## src/rtl/cacheline_burst_adaptor.sv

```systemverilog
// Bridges single-request 256-bit L2 line reads/writes onto a 64-bit, 4-beat burst memory port.
// Reads gather beats into a line buffer; writes stream the latched line out one beat at a time.
module cacheline_burst_adaptor #(
    parameter int s_line   = 256,
    parameter int s_burst  = 64,
    parameter int s_offset = 5
) (
    input  logic               clk,
    input  logic               rst_n,
    input  logic [31:0]        pmem_address,
    input  logic               pmem_read,
    input  logic               pmem_write,
    input  logic [s_line-1:0]  pmem_wdata,
    output logic [s_line-1:0]  pmem_rdata,
    output logic               pmem_resp,
    output logic [31:0]        burst_address,
    output logic               burst_read,
    output logic               burst_write,
    output logic [s_burst-1:0] burst_wdata,
    input  logic [s_burst-1:0] burst_rdata,
    input  logic               burst_resp
);

    localparam int BEATS = s_line / s_burst;
    localparam int W_CNT = $clog2(BEATS);
    localparam logic [31:0] LINE_MASK = ~((32'd1 << s_offset) - 32'd1);
    localparam logic [W_CNT-1:0] LAST_BEAT = W_CNT'(BEATS - 1);

    typedef enum logic [1:0] {IDLE, READ, WRITE, DONE} state_t;

    state_t              state_reg;
    logic [W_CNT-1:0]    cnt_reg;
    logic [s_line-1:0]   line_buf_reg;
    logic [s_line-1:0]   rdata_reg;
    logic [31:0]         addr_reg;
    logic                resp_reg;
    logic                read_reg;
    logic                write_reg;
    logic [s_line-1:0]   line_next;
    logic [s_burst-1:0]  beat_arr [BEATS];

    generate
        for (genvar gi = 0; gi < BEATS; gi++) begin : g_beat
            assign beat_arr[gi] = line_buf_reg[gi*s_burst +: s_burst];
        end
    endgenerate

    // Line buffer with the current read beat merged in; also the final line on the last beat.
    always_comb begin
        line_next = line_buf_reg;
        line_next[cnt_reg*s_burst +: s_burst] = burst_rdata;
    end

    always_ff @(posedge clk or negedge rst_n) begin
        if (!rst_n) begin
            state_reg    <= IDLE;
            cnt_reg      <= '0;
            line_buf_reg <= '0;
            rdata_reg    <= '0;
            addr_reg     <= '0;
            resp_reg     <= 1'b0;
            read_reg     <= 1'b0;
            write_reg    <= 1'b0;
        end else begin
            case (state_reg)
                IDLE: begin
                    cnt_reg <= '0;
                    if (pmem_write) begin
                        addr_reg     <= pmem_address;
                        line_buf_reg <= pmem_wdata;
                        write_reg    <= 1'b1;
                        state_reg    <= WRITE;
                    end else if (pmem_read) begin
                        addr_reg  <= pmem_address;
                        read_reg  <= 1'b1;
                        state_reg <= READ;
                    end
                end
                READ: begin
                    if (burst_resp) begin
                        line_buf_reg <= line_next;
                        cnt_reg      <= cnt_reg + W_CNT'(1);
                        if (cnt_reg == LAST_BEAT) begin
                            rdata_reg <= line_next;
                            read_reg  <= 1'b0;
                            resp_reg  <= 1'b1;
                            state_reg <= DONE;
                        end
                    end
                end
                WRITE: begin
                    if (burst_resp) begin
                        cnt_reg <= cnt_reg + W_CNT'(1);
                        if (cnt_reg == LAST_BEAT) begin
                            write_reg <= 1'b0;
                            resp_reg  <= 1'b1;
                            state_reg <= DONE;
                        end
                    end
                end
                DONE: begin
                    resp_reg  <= 1'b0;
                    state_reg <= IDLE;
                end
                default: state_reg <= IDLE;
            endcase
        end
    end

    assign pmem_resp     = resp_reg;
    assign pmem_rdata    = rdata_reg;
    assign burst_read    = read_reg;
    assign burst_write   = write_reg;
    assign burst_address = (state_reg == IDLE) ? '0 : (addr_reg & LINE_MASK);
    assign burst_wdata   = write_reg ? beat_arr[cnt_reg] : '0;

endmodule

```

## config.mk

```make
export PLATFORM = asap7
export DESIGN_NAME = cacheline_burst_adaptor
export DESIGN_NICKNAME = d
export VERILOG_FILES = /design/src/rtl/cacheline_burst_adaptor.sv
export SDC_FILE = /design/constraint.sdc
export NUM_CORES = 1
export LEC_CHECK = 0
export ABC_AREA = 1
export ABC_CLOCK_PERIOD_IN_PS = 603
export BUFFER_PORTS_ARGS = -buffer_cell BUFx2_ASAP7_75t_R
export CELL_PAD_IN_SITES_DETAIL_PLACEMENT = 0
export CELL_PAD_IN_SITES_GLOBAL_PLACEMENT = 2
export CORE_ASPECT_RATIO = 1.25
export CORE_UTILIZATION = 41
export CORNER = TC
export CTS_CLUSTER_DIAMETER = 10
export DETAILED_ROUTE_END_ITERATION = 8
export GPL_TIMING_DRIVEN = 0
export PLACE_DENSITY = 0.95
export SETUP_SLACK_MARGIN = 30.0
export SLEW_MARGIN = 15
export SYNTH_ARGS = -nofsm -noshare
export SYNTH_HDL_FRONTEND = slang
export SYNTH_SLANG_ARGS = --single-unit
```

## constraint.sdc

```tcl
# times in ps, capacitances in fF
create_clock -name clk -period 603 [get_ports clk]
set_input_delay 120.6 -clock clk [delete_from_list [all_inputs] [get_ports clk]]
set_output_delay 120.6 -clock clk [all_outputs]
set_load 1 [all_outputs]
```

==> results.md, run 1 <==
- Total grt overflow: 0
- RePlAce Congestion: 0.6191
- Worst-skew pair later-pin latency: 101 ps
- Synth area leaders: DFFASRHQNx1, AOI21x1, NAND2x1
- CP dominant cell by count: BUFx2
- Post-synthesis register bit count: 546
- Fin nets: 5,910
- Sw Ratio: 50.06%
- Crit Path Category: register to output pin
- Avg Inst Size Synth: 0.1293 sq um
- Layout overhead on the synthesized area: 19.53%
- Critical path capture point type: output pin
- Commonest cells after routing, fill and taps aside: BUFx2, NAND2x1, AOI21x1
- Reg-to-reg startpoint: state_reg[0]$_DFFE_PN0P_
- Slew Viols, Final: 0
- Inserted Diodes: 0
- Syn. warnings: 1
- Clock slew at reported path FFs: 21 ps
- Die outline height: about 43 um
- Dpl hpwl: 15.38 mm
- Global-route wire length before repair: 26.82 mm
- Maximum vdd ir drop: 0.005921 V
- Combinational share of power: between 60% and 70%
- Drt initial violations: 745
- Synth unique cells: 19
- Maximum number of pins on one net before global-route repair: 75
- NetSw: 4.177 mW
- Post_cts resized: 0
- Crit Path Max Fanout: 10
- Buffers added on ports: 700
- Inserted Clock Buffers: 38
- Post-route insts no fill: between 5,000 and 6,000
- Period utilisation layout: 91.62%
- Initial Util: between 40 and 50%
- Total number of vias: 44,662
- H-tree Lvls: 2
- Commonest non-fill, non-tap cell in the layout: BUFx2
- Drt pass-1 iters: 7
- Max clock buf depth: 3
- Hold-fix buffers at CTS: 0
- Via density: 7.494
- Final setup viols: 0
- CTS tree: done
- Post-CTS setup buffers: 0
- Clock network power share: 11.7%
- Slew at the pin closest to its max-slew limit: between 200 and 250 ps
- Post-DRT Antenna Nets: 0
- Yosys top cell by area: DFFASRHQNx1
- Rel. slew slack: between 30% and 40%
- Post-Syn Instances: 4,256
- Tot Pwr: roughly 8.3 mW
- Tmin final: 552.4 ps
- Fmax: 1.810 GHz
- IO Pins: 712
- CP max stage cell: DFFASRHQNx1
- Overall die area: between 1000 and 1500 sq um
- Die W: ~35 um
- Crit path buf inv count: 4
- Seq/Total Area, Yosys: 37.60%
- Fin Clk Skew: 9.455 ps
- DRC: 0
- Leakage: 427.1 nW
- Crit path required time: 482 ps
- Vias in the first global route: 39,025
- Crit start category: register
- Crit-path cells: INVx1 -> NOR2x1 -> BUFx2 -> BUFx2 -> AOI22x1 -> AOI21x1 -> BUFx2
- Fin. Hold Viols: 0
- Worst Setup SP: cnt_reg[1]$_DFFE_PN0P_
- Tot GR Track Use: ~15%
- Cell family with most CP delay: buffers and inverters
- Clock tree sinks: approximately 550
- Worst min path class: primary input to asynchronous set/reset pin
- Maxcap violations: 0
- Power per Cell Area: between 10,000 and 15,000 nW/um^2
- Worst Path Arrival: 432 ps
- Synth top area share: a little under two fifths
- Inst Count DP: 5,891
- Slowest stage delay, CP: 82 ps
- Num rows: 151
- RSZ-0062 raised after global routing: false
- Design internal power: 4.167 mW
- Cell Area, Synth: 550.4 sq um
- CTS root buffer: BUFx8
- Share of post-route cells with drive strength above 1: 22.66%
- Flop pwr share: 25.4%
- Core footprint: 1334 sq um
- Total wire length: a little under 20 mm
- WL/cell: 3.235 um
- R2r setup slk: about 160 ps
- Status: finished clean
[stage by stage]
stage	utilization [%]	TNS (ps)	instance area [sq um]	worst slack, ps	hold WS [ps]
floorplan	-	0	574.4	241.4	53.89
global placement	47.71	-308792	636.5	-637.8	59.69
detailed placement	47.98	0	640.1	154.7	59.14
CTS	49.31	0	657.9	47.73	20.67
global route	49.31	0	657.9	32.67	21.48
finish	49.31	0	657.9	50.56	28.64
[logic make-up (layout without fill, tap and decap cells)]
kind of cell | count (synthesis) | count (layout) | synth area share [%]
compound gates | 1363 | 1363 | 28.27
other cells | 2 | 551 | 0.01589
buf+inv | 922 | 1699 | 9.189
flops | 546 | 546 | 37.60
simple gates | 1423 | 1423 | 24.92
[power by group through the flow]
stage	Clock (mW)	Sequential [mW]	Combinational, mW
finish	0.980	2.12	5.24
global route	1.02	2.15	5.48
CTS	0.984	2.12	5.24
detailed placement	0	2.14	5.22
global placement	0	2.16	5.18
floorplan	0	2.12	3.98
[cell type report]
| class | count | area (sq um) |
|---|---|---|
| Sequential cell | 546 | 207.0 |
| Fill cell | 7448 | 676.2 |
| Inverter | 587 | 25.72 |
| Buffer | 335 | 24.86 |
| Clock buffer | 49 | 13.73 |
| Tie cell | 551 | 24.10 |
| Tap cell | 378 | 11.02 |
| Multi-Input combinational cell | 2786 | 292.8 |
| Timing Repair Buffer | 708 | 54.63 |
| Clock inverter | 20 | 4.097 |
[cells in the mapped netlist]
library cell and instances:
NAND2x1 692, AOI21x1 639, INVx1 585, DFFASRHQNx1 546
NOR2x1 493, BUFx2 308, OAI21x1 307, AO21x1 201
NAND3x1 174, AOI22x1 128, OA21x2 87, AND2x2 64
BUFx3 24, BUFx4 3, INVx2 1, INVx3 1
OAI22x1 1, TIEHIx1 1, TIELOx1 1
[worst paths after layout]
check / end / depth (start not counted)
max: burst_wdata[33] / 7
min: pmem_rdata[90]$_DFFE_PN0P_ / 1
max reg2reg: pmem_rdata[123]$_DFFE_PN0P_ / 8
min reg2reg: burst_read$_DFFE_PN0P_ / 1
max in group asynchronous: line_buf_reg[122]$_DFFE_PN0P_ / 4
min in group clk: burst_read$_DFFE_PN0P_ / 2
[metal layers]
layer / vias up / track usage [%] / wire length, um
M7: - / 0 / 0
M6: 0 / 0.09437 / 29
M5: 6 / 2.269 / 445
M4: 402 / 6.585 / 2830
M3: 3420 / 30.34 / 9196
M2: 25254 / 34.73 / 6778
M1: 15580 / - / -
[worst reg2reg max path: cells and delay by family (launching register included)]
family / cells / stage delay, ps
flip-flops: 1 / 56
AO/OA/AOI/OAI: 1 / 16
AND/OR/NAND/NOR: 3 / 154
buffers and inverters: 4 / 195
Power figures use the tool's default switching activity.
==> run 2, diff against run 1 <==
BUFFER_PORTS_ARGS = -buffer_cell BUFx4_ASAP7_75t_R   (was -buffer_cell BUFx2_ASAP7_75t_R)
GPL_ROUTABILITY_DRIVEN = 0   (was default)
==> results.md, run 2 (synthesis gave the netlist of run 1 again) <==
- Overall die area: 1494 sq um (unchanged)
- Fin Clk Skew: 14.17 ps (+4.717 ps)
- R2r setup slk: 147 ps (-11 ps)
- Drt pass-1 iters: 4 (-3)
- WL/cell: 3.240 um (+0.16%)
- Vias in the first global route: 39,215 (+0.49%)
- Crit path required time: 482 ps (about the same)
- Post_cts resized: 0 (unchanged)
- Post-route insts no fill: 5,957 (-0.050%)
- Maxcap violations: 0 (unchanged)
- Initial Util: 41.26% (unchanged)
- Buffers added on ports: 700 (unchanged)
- Period utilisation layout: 92.10% (+0.48 points)
- Die W: 34.77 um (unchanged)
- M4 wire len: 2.851 mm (+0.74%)
- Inserted Diodes: 0 (unchanged)
- Total number of vias: 44,382 (-0.63%)
- Crit Path Category: register to output pin
- Clock tree sinks: 546 (unchanged)
- Worst-skew pair later-pin latency: 104 ps (+3 ps)
- Max clock buf depth: 3 (unchanged)
- Inserted Clock Buffers: 37 (-2.6%)
- IO Pins: 712 (unchanged)
- Maximum vdd ir drop: 0.005833 V (-1.5%)
- Reg2reg end: pmem_rdata[118]$_DFFE_PN0P_
- Global-route wire length before repair: 26.93 mm (+0.43%)
- Worst Path Arrival: 435 ps (+3 ps)
- Slew Viols, Final: 0 (unchanged)
- Final Cell Area: 676.9 sq um (+2.9%)
- H-tree Lvls: 2 (unchanged)
- Area post-placement: 659.7 sq um (+3.1%)
- Layout overhead on the synthesized area: 22.98%
- Dpl hpwl: 15.33 mm (-0.31%)
- Via density: 7.450 (-0.58%)
- Share of post-route cells with drive strength above 1: 22.62% (-0.042 points)
- M2 Wirelength: 6.739 mm (-0.58%)
- Total wire length: 19.30 mm (+0.11%)
- Fmax: 1.801 GHz (-0.53%)
- Leakage: 462.9 nW (+8.4%)
- DRC: 0 (unchanged)
- Worst min path class: primary input to asynchronous set/reset pin
- Num rows: 151 (unchanged)
- M3 WL: 9.165 mm (-0.34%)
- Total grt overflow: 0 (unchanged)
- Reg2Reg Depth: 8 (unchanged)
- Rel. slew slack: 7.077% (-24 points)
- Slew at the pin closest to its max-slew limit: 297.4 ps (+75.87 ps)
- Tot GR Track Use: 15.20% (+0.093 points)
- Clock slew at reported path FFs: 20 ps (-2 ps)
- RSZ-0062 raised after global routing: false
- CTS root buffer: BUFx8
- Crit start category: register
- Die outline height: 42.96 um (unchanged)
- Core footprint: 1334 sq um (unchanged)
- Post-DRT Antenna Nets: 0 (unchanged)
- Fin nets: 5,908 (-0.034%)
- Final setup viols: 0 (unchanged)
- Highest metal used: M7
- Crit Path Max Fanout: 10 (unchanged)
- Commonest cells after routing, fill and taps aside: BUFx4, NAND2x1, AOI21x1
- Drt initial violations: 729 (-2.1%)
- Status: finished clean
- Post-CTS setup buffers: 0 (unchanged)
- Tot Pwr: 8.570 mW (+2.7%)
- Reg-to-reg startpoint: state_reg[1]$_DFFE_PN0P_
- Hold-fix buffers at CTS: 0 (unchanged)
- Fin. Hold Viols: 0 (unchanged)
- Maximum number of pins on one net before global-route repair: 96 (+28%)
- Inst Count DP: 5,889 (-0.034%)
- Critical path capture point type: output pin
- Tmin final: 555.4 ps (+2.919 ps)
- Commonest non-fill, non-tap cell in the layout: BUFx4
- CTS tree: done
- Power per Cell Area: 12,660 nW/um^2 (-0.18%)
==> run 2: changes by cell type in the layout (fill, tap and decap cells not counted), sizes merged <==
cell | before | now
CKINVDC | 8 | 7
INV | 599 | 597
==> run 2: routing by layer <==
layer | vias up | GRT usage [%]
M2 | 25046 | 34.28
M5 | 14 | 2.608
M1 | 15575 | -
M3 | 3347 | 30.26
M4 | 396 | 7.384
M7 | - | 0
M6 | 4 | 0.09848
==> run 2: cell type report <==
cell class | count | area (sq um)
multi-input cells | 2786 | 292.8
well taps | 378 | 11.02
inverters | 587 | 25.72
fillers | 7487 | 657.2
clock buffers | 50 | 13.54
clock inverters | 17 | 3.251
repair buffers | 707 | 74.64
plain buffers | 335 | 24.90
tie cells | 551 | 24.10
flip-flops and latches | 546 | 207.0
==> run 2: how the worst max path moves through the flow <==
stage	startpoint	end	slack, ps	cells after the start
after floorplan	cnt_reg[0]$_DFFE_PN0P_	burst_wdata[43]	241	7
after CTS	cnt_reg[1]$_DFFE_PN0P_	burst_wdata[33]	41	7
after global placement	rst_n	pmem_rdata[251]$_DFFE_PN0P_	-165	1
after global routing	cnt_reg[0]$_DFFE_PN0P_	burst_wdata[10]	30	8
final	cnt_reg[1]$_DFFE_PN0P_	burst_wdata[2]	48	7
after detailed placement	state_reg[1]$_DFFE_PN0P_	pmem_rdata[121]$_DFFE_PN0P_	154	8
==> run 2: power by group <==
part	internal (mW)	switching, mW
Sequential	1.84	0.275
Combinational	2.08	3.43
Clock	0.489	0.451
==> run 2: stage by stage <==
step | setup WS (ps) | util (%) | TNS [ps] | hold slack [ps]
final | 47.64 | 50.74 | 0 | 16.23
after global routing | 30.19 | 50.74 | 0 | 6.578
after CTS | 41.18 | 50.70 | 0 | 7.153
after detailed placement | 153.5 | 49.44 | 0 | 59.22
after global placement | -165.2 | 49.24 | -41023 | 59.86
after floorplan | 241.4 | - | 0 | 53.89
==> run 2: worst max-delay path: stages, from the launching register on <==
cell and delay, ps:
DFFASRHQNx1 83, INVx1 39, NOR2x1 20, BUFx2 51, BUFx2 58, AOI22x1 26
AOI21x1 16, BUFx4 33
==> run 3, diff against run 2 <==
--- a/config.mk
+++ b/config.mk
@@ -18,5 +18,5 @@
 export GPL_ROUTABILITY_DRIVEN = 0
 export GPL_TIMING_DRIVEN = 0
-export PLACE_DENSITY = 0.95
+export PLACE_DENSITY_LB_ADDON = 0.12
 export SETUP_SLACK_MARGIN = 30.0
 export SLEW_MARGIN = 15
==> constraint.sdc (replaced) <==
# times in ps, capacitances in fF
create_clock -name clk -period 603 [get_ports clk]
set_input_delay 0 -clock clk [delete_from_list [all_inputs] [get_ports clk]]
set_output_delay 0 -clock clk [all_outputs]
set_load 1 [all_outputs]
==> results.md, run 3 (synthesis gave the netlist of run 1 again) <==
- Fin Clk Skew: 9.851 ps (-4.321 ps)
- CTS root buffer: BUFx8
- Share of post-route cells with drive strength above 1: 39.54% (+17 points)
- Total grt overflow: 0 (unchanged)
- DRC: 0 (unchanged)
- Max clock buf depth: 3 (unchanged)
- Dpl hpwl: 15.10 mm (-1.5%)
- Buffers added on ports: 700 (unchanged)
- Area post-placement: 659.7 sq um (unchanged)
- Commonest non-fill, non-tap cell in the layout: BUFx2
- IO Pins: 712 (unchanged)
- Worst Path Arrival: 527 ps (+93 ps)
- Via density: 6.795 (-8.8%)
- NetSw: 4.335 mW (+4.4%)
- Drt initial violations: 645 (-12%)
- Post-route insts no fill: 7,518 (+26%)
- Combinational share of power: 67.6% (+3.3 points)
- Leakage: 578.4 nW (+25%)
- Crit start category: register
- Status: finished clean
- Clock slew at reported path FFs: 27 ps (+8 ps)
- Total wire length: 20.37 mm (+5.5%)
- Rel. slew slack: 10.03% (+2.9 points)
- Tmin final: 451.5 ps (-103.9 ps)
- Hold path depth: 7
- Final Cell Area: 789.5 sq um (+17%)
- Slew Viols, Final: 0 (unchanged)
- Inst Count DP: 5,889 (unchanged)
- Crit Path Category: register to register
- Fin nets: 7,473 (+26%)
- Total number of vias: 51,086 (+15%)
- Slew at the pin closest to its max-slew limit: 287.9 ps (-9.437 ps)
- Inserted Diodes: 0 (unchanged)
- Vias in the first global route: 44,763 (+14%)
- Tot GR Track Use: 15.79% (+0.60 points)
- Period utilisation layout: 74.87% (-17 points)
- Layout overhead on the synthesized area: 43.44%
- Clock tree sinks: 546 (unchanged)
- Fin. Hold Viols: 0 (unchanged)
- Power per Cell Area: 11,830 nW/um^2 (-6.6%)
- RSZ-0062 raised after global routing: false
- Commonest cells after routing, fill and taps aside: BUFx2, BUFx4, NAND2x1
- Maximum number of pins on one net before global-route repair: 100 (+4.2%)
- Crit Path Max Fanout: 10 (unchanged)
- Die W: 34.77 um (unchanged)
- Clock network power share: 9.7% (-1.3 points)
- Post-DRT Antenna Nets: 0 (unchanged)
- Inserted Clock Buffers: 37 (unchanged)
- Global-route wire length before repair: 28.44 mm (+5.6%)
- Flop pwr share: 22.7% (-2.0 points)
- Maximum vdd ir drop: 0.005075 V (-13%)
- WL/cell: 2.709 um (-16%)
- Critical path capture point type: register
- Core footprint: 1334 sq um (unchanged)
- Die outline height: 42.96 um (unchanged)
- Crit path required time: 679 ps (+197 ps)
- Design internal power: 5.002 mW (+13%)
- Num rows: 151 (unchanged)
- CTS tree: done
- Maxcap violations: 0 (unchanged)
- Final setup viols: 0 (unchanged)
- Worst min path class: primary input to register
- Fmax: 2.215 GHz (+23%)
- Min Hold Slack: 2.209 ps (-14.03 ps)
- Sw Ratio: 46.43% (-2.0 points)
- Post-CTS setup buffers: 0 (unchanged)
- Worst-skew pair later-pin latency: 98 ps (-6 ps)
- Drt pass-1 iters: 4 (unchanged)
- Initial Util: 41.26% (unchanged)
- Overall die area: 1494 sq um (unchanged)
- H-tree Lvls: 2 (unchanged)
- Reg2Reg Depth: 9 (+1)
-- run 3: cell types whose count changed in the layout (fill, tap and decap cells not counted), moves of 2 or more --
cell	before	now
BUFx2	308	1874
BUFx3	27	24
INVx3	4	6
CKINVDCx5p33	5	2
BUFx16f	34	32
-- run 3: layout make-up --
| type | instances | area [sq um] |
|---|---|---|
| Buffer | 335 | 24.86 |
| Clock buffer | 49 | 13.11 |
| Clock inverter | 14 | 1.779 |
| Fill cell | 7952 | 544.6 |
| Inverter | 587 | 25.72 |
| Multi-Input combinational cell | 2786 | 292.8 |
| Sequential cell | 546 | 207.0 |
| Tap cell | 378 | 11.02 |
| Tie cell | 551 | 24.10 |
| Timing Repair Buffer | 2272 | 189.2 |
-- run 3: what timing repair did --
action / 4_1_cts / 5_1_grt
endpoints found under the setup margin: 0 / 0
hold buffers: 1191 / 373
hold endpoints to repair: 935 / 252
-- run 3: power groups by stage --
stage	registers, mW	clock network (mW)	logic [mW]
after floorplan	2.12	0	3.98
after global placement	2.15	0	5.45
after detailed placement	2.14	0	5.47
after CTS	2.12	0.911	6.16
after global routing	2.15	0.942	6.59
final	2.12	0.909	6.31
-- run 3: metal layers --
layer | vias to the layer above | global-route usage, % | wire (um)
M1 | 18701 | - | -
M2 | 28495 | 36.57 | 7329
M3 | 3500 | 31.82 | 9830
M4 | 384 | 6.570 | 2765
M5 | 4 | 2.351 | 436
M6 | 2 | 0 | 5
M7 | - | 0 | 0
-- run 3: final timing paths --
path                                              from                            end  slack [ps]
max in group asynchronous                        rst_n     pmem_rdata[88]$_DFFE_PN0P_         345
min reg2reg                pmem_rdata[179]$_DFFE_PN0P_    pmem_rdata[179]$_DFFE_PN0P_          66
max reg2reg                   state_reg[1]$_DFFE_PN0P_    pmem_rdata[214]$_DFFE_PN0P_         152
min                                    pmem_wdata[158]  line_buf_reg[158]$_DFFE_PN0P_           2
min in group asynchronous                        rst_n     pmem_rdata[69]$_DFFE_PN0P_          28
max                           state_reg[1]$_DFFE_PN0P_    pmem_rdata[214]$_DFFE_PN0P_         152
-- run 3: through the flow --
step / setup TNS, ps / power [mW] / util [%] / setup WS, ps
floorplan: 0 / 6.093 / - / 302.3
global placement: -5690 / 7.601 / 49.24 / -59.10
detailed placement: 0 / 7.616 / 49.44 / 172.2
CTS: 0 / 9.193 / 57.07 / 157.9
global route: 0 / 9.676 / 59.18 / 139.5
finish: 0 / 9.338 / 59.18 / 151.5
-- run 3: critical path: stages, from the launching register on --
cell and delay (ps):
DFFASRHQNx1 55, BUFx2 33, INVx3 30, NOR2x1 54
INVx2 31, NOR2x1 42, BUFx2 66, BUFx2 61
AOI21x1 20, BUFx2 21
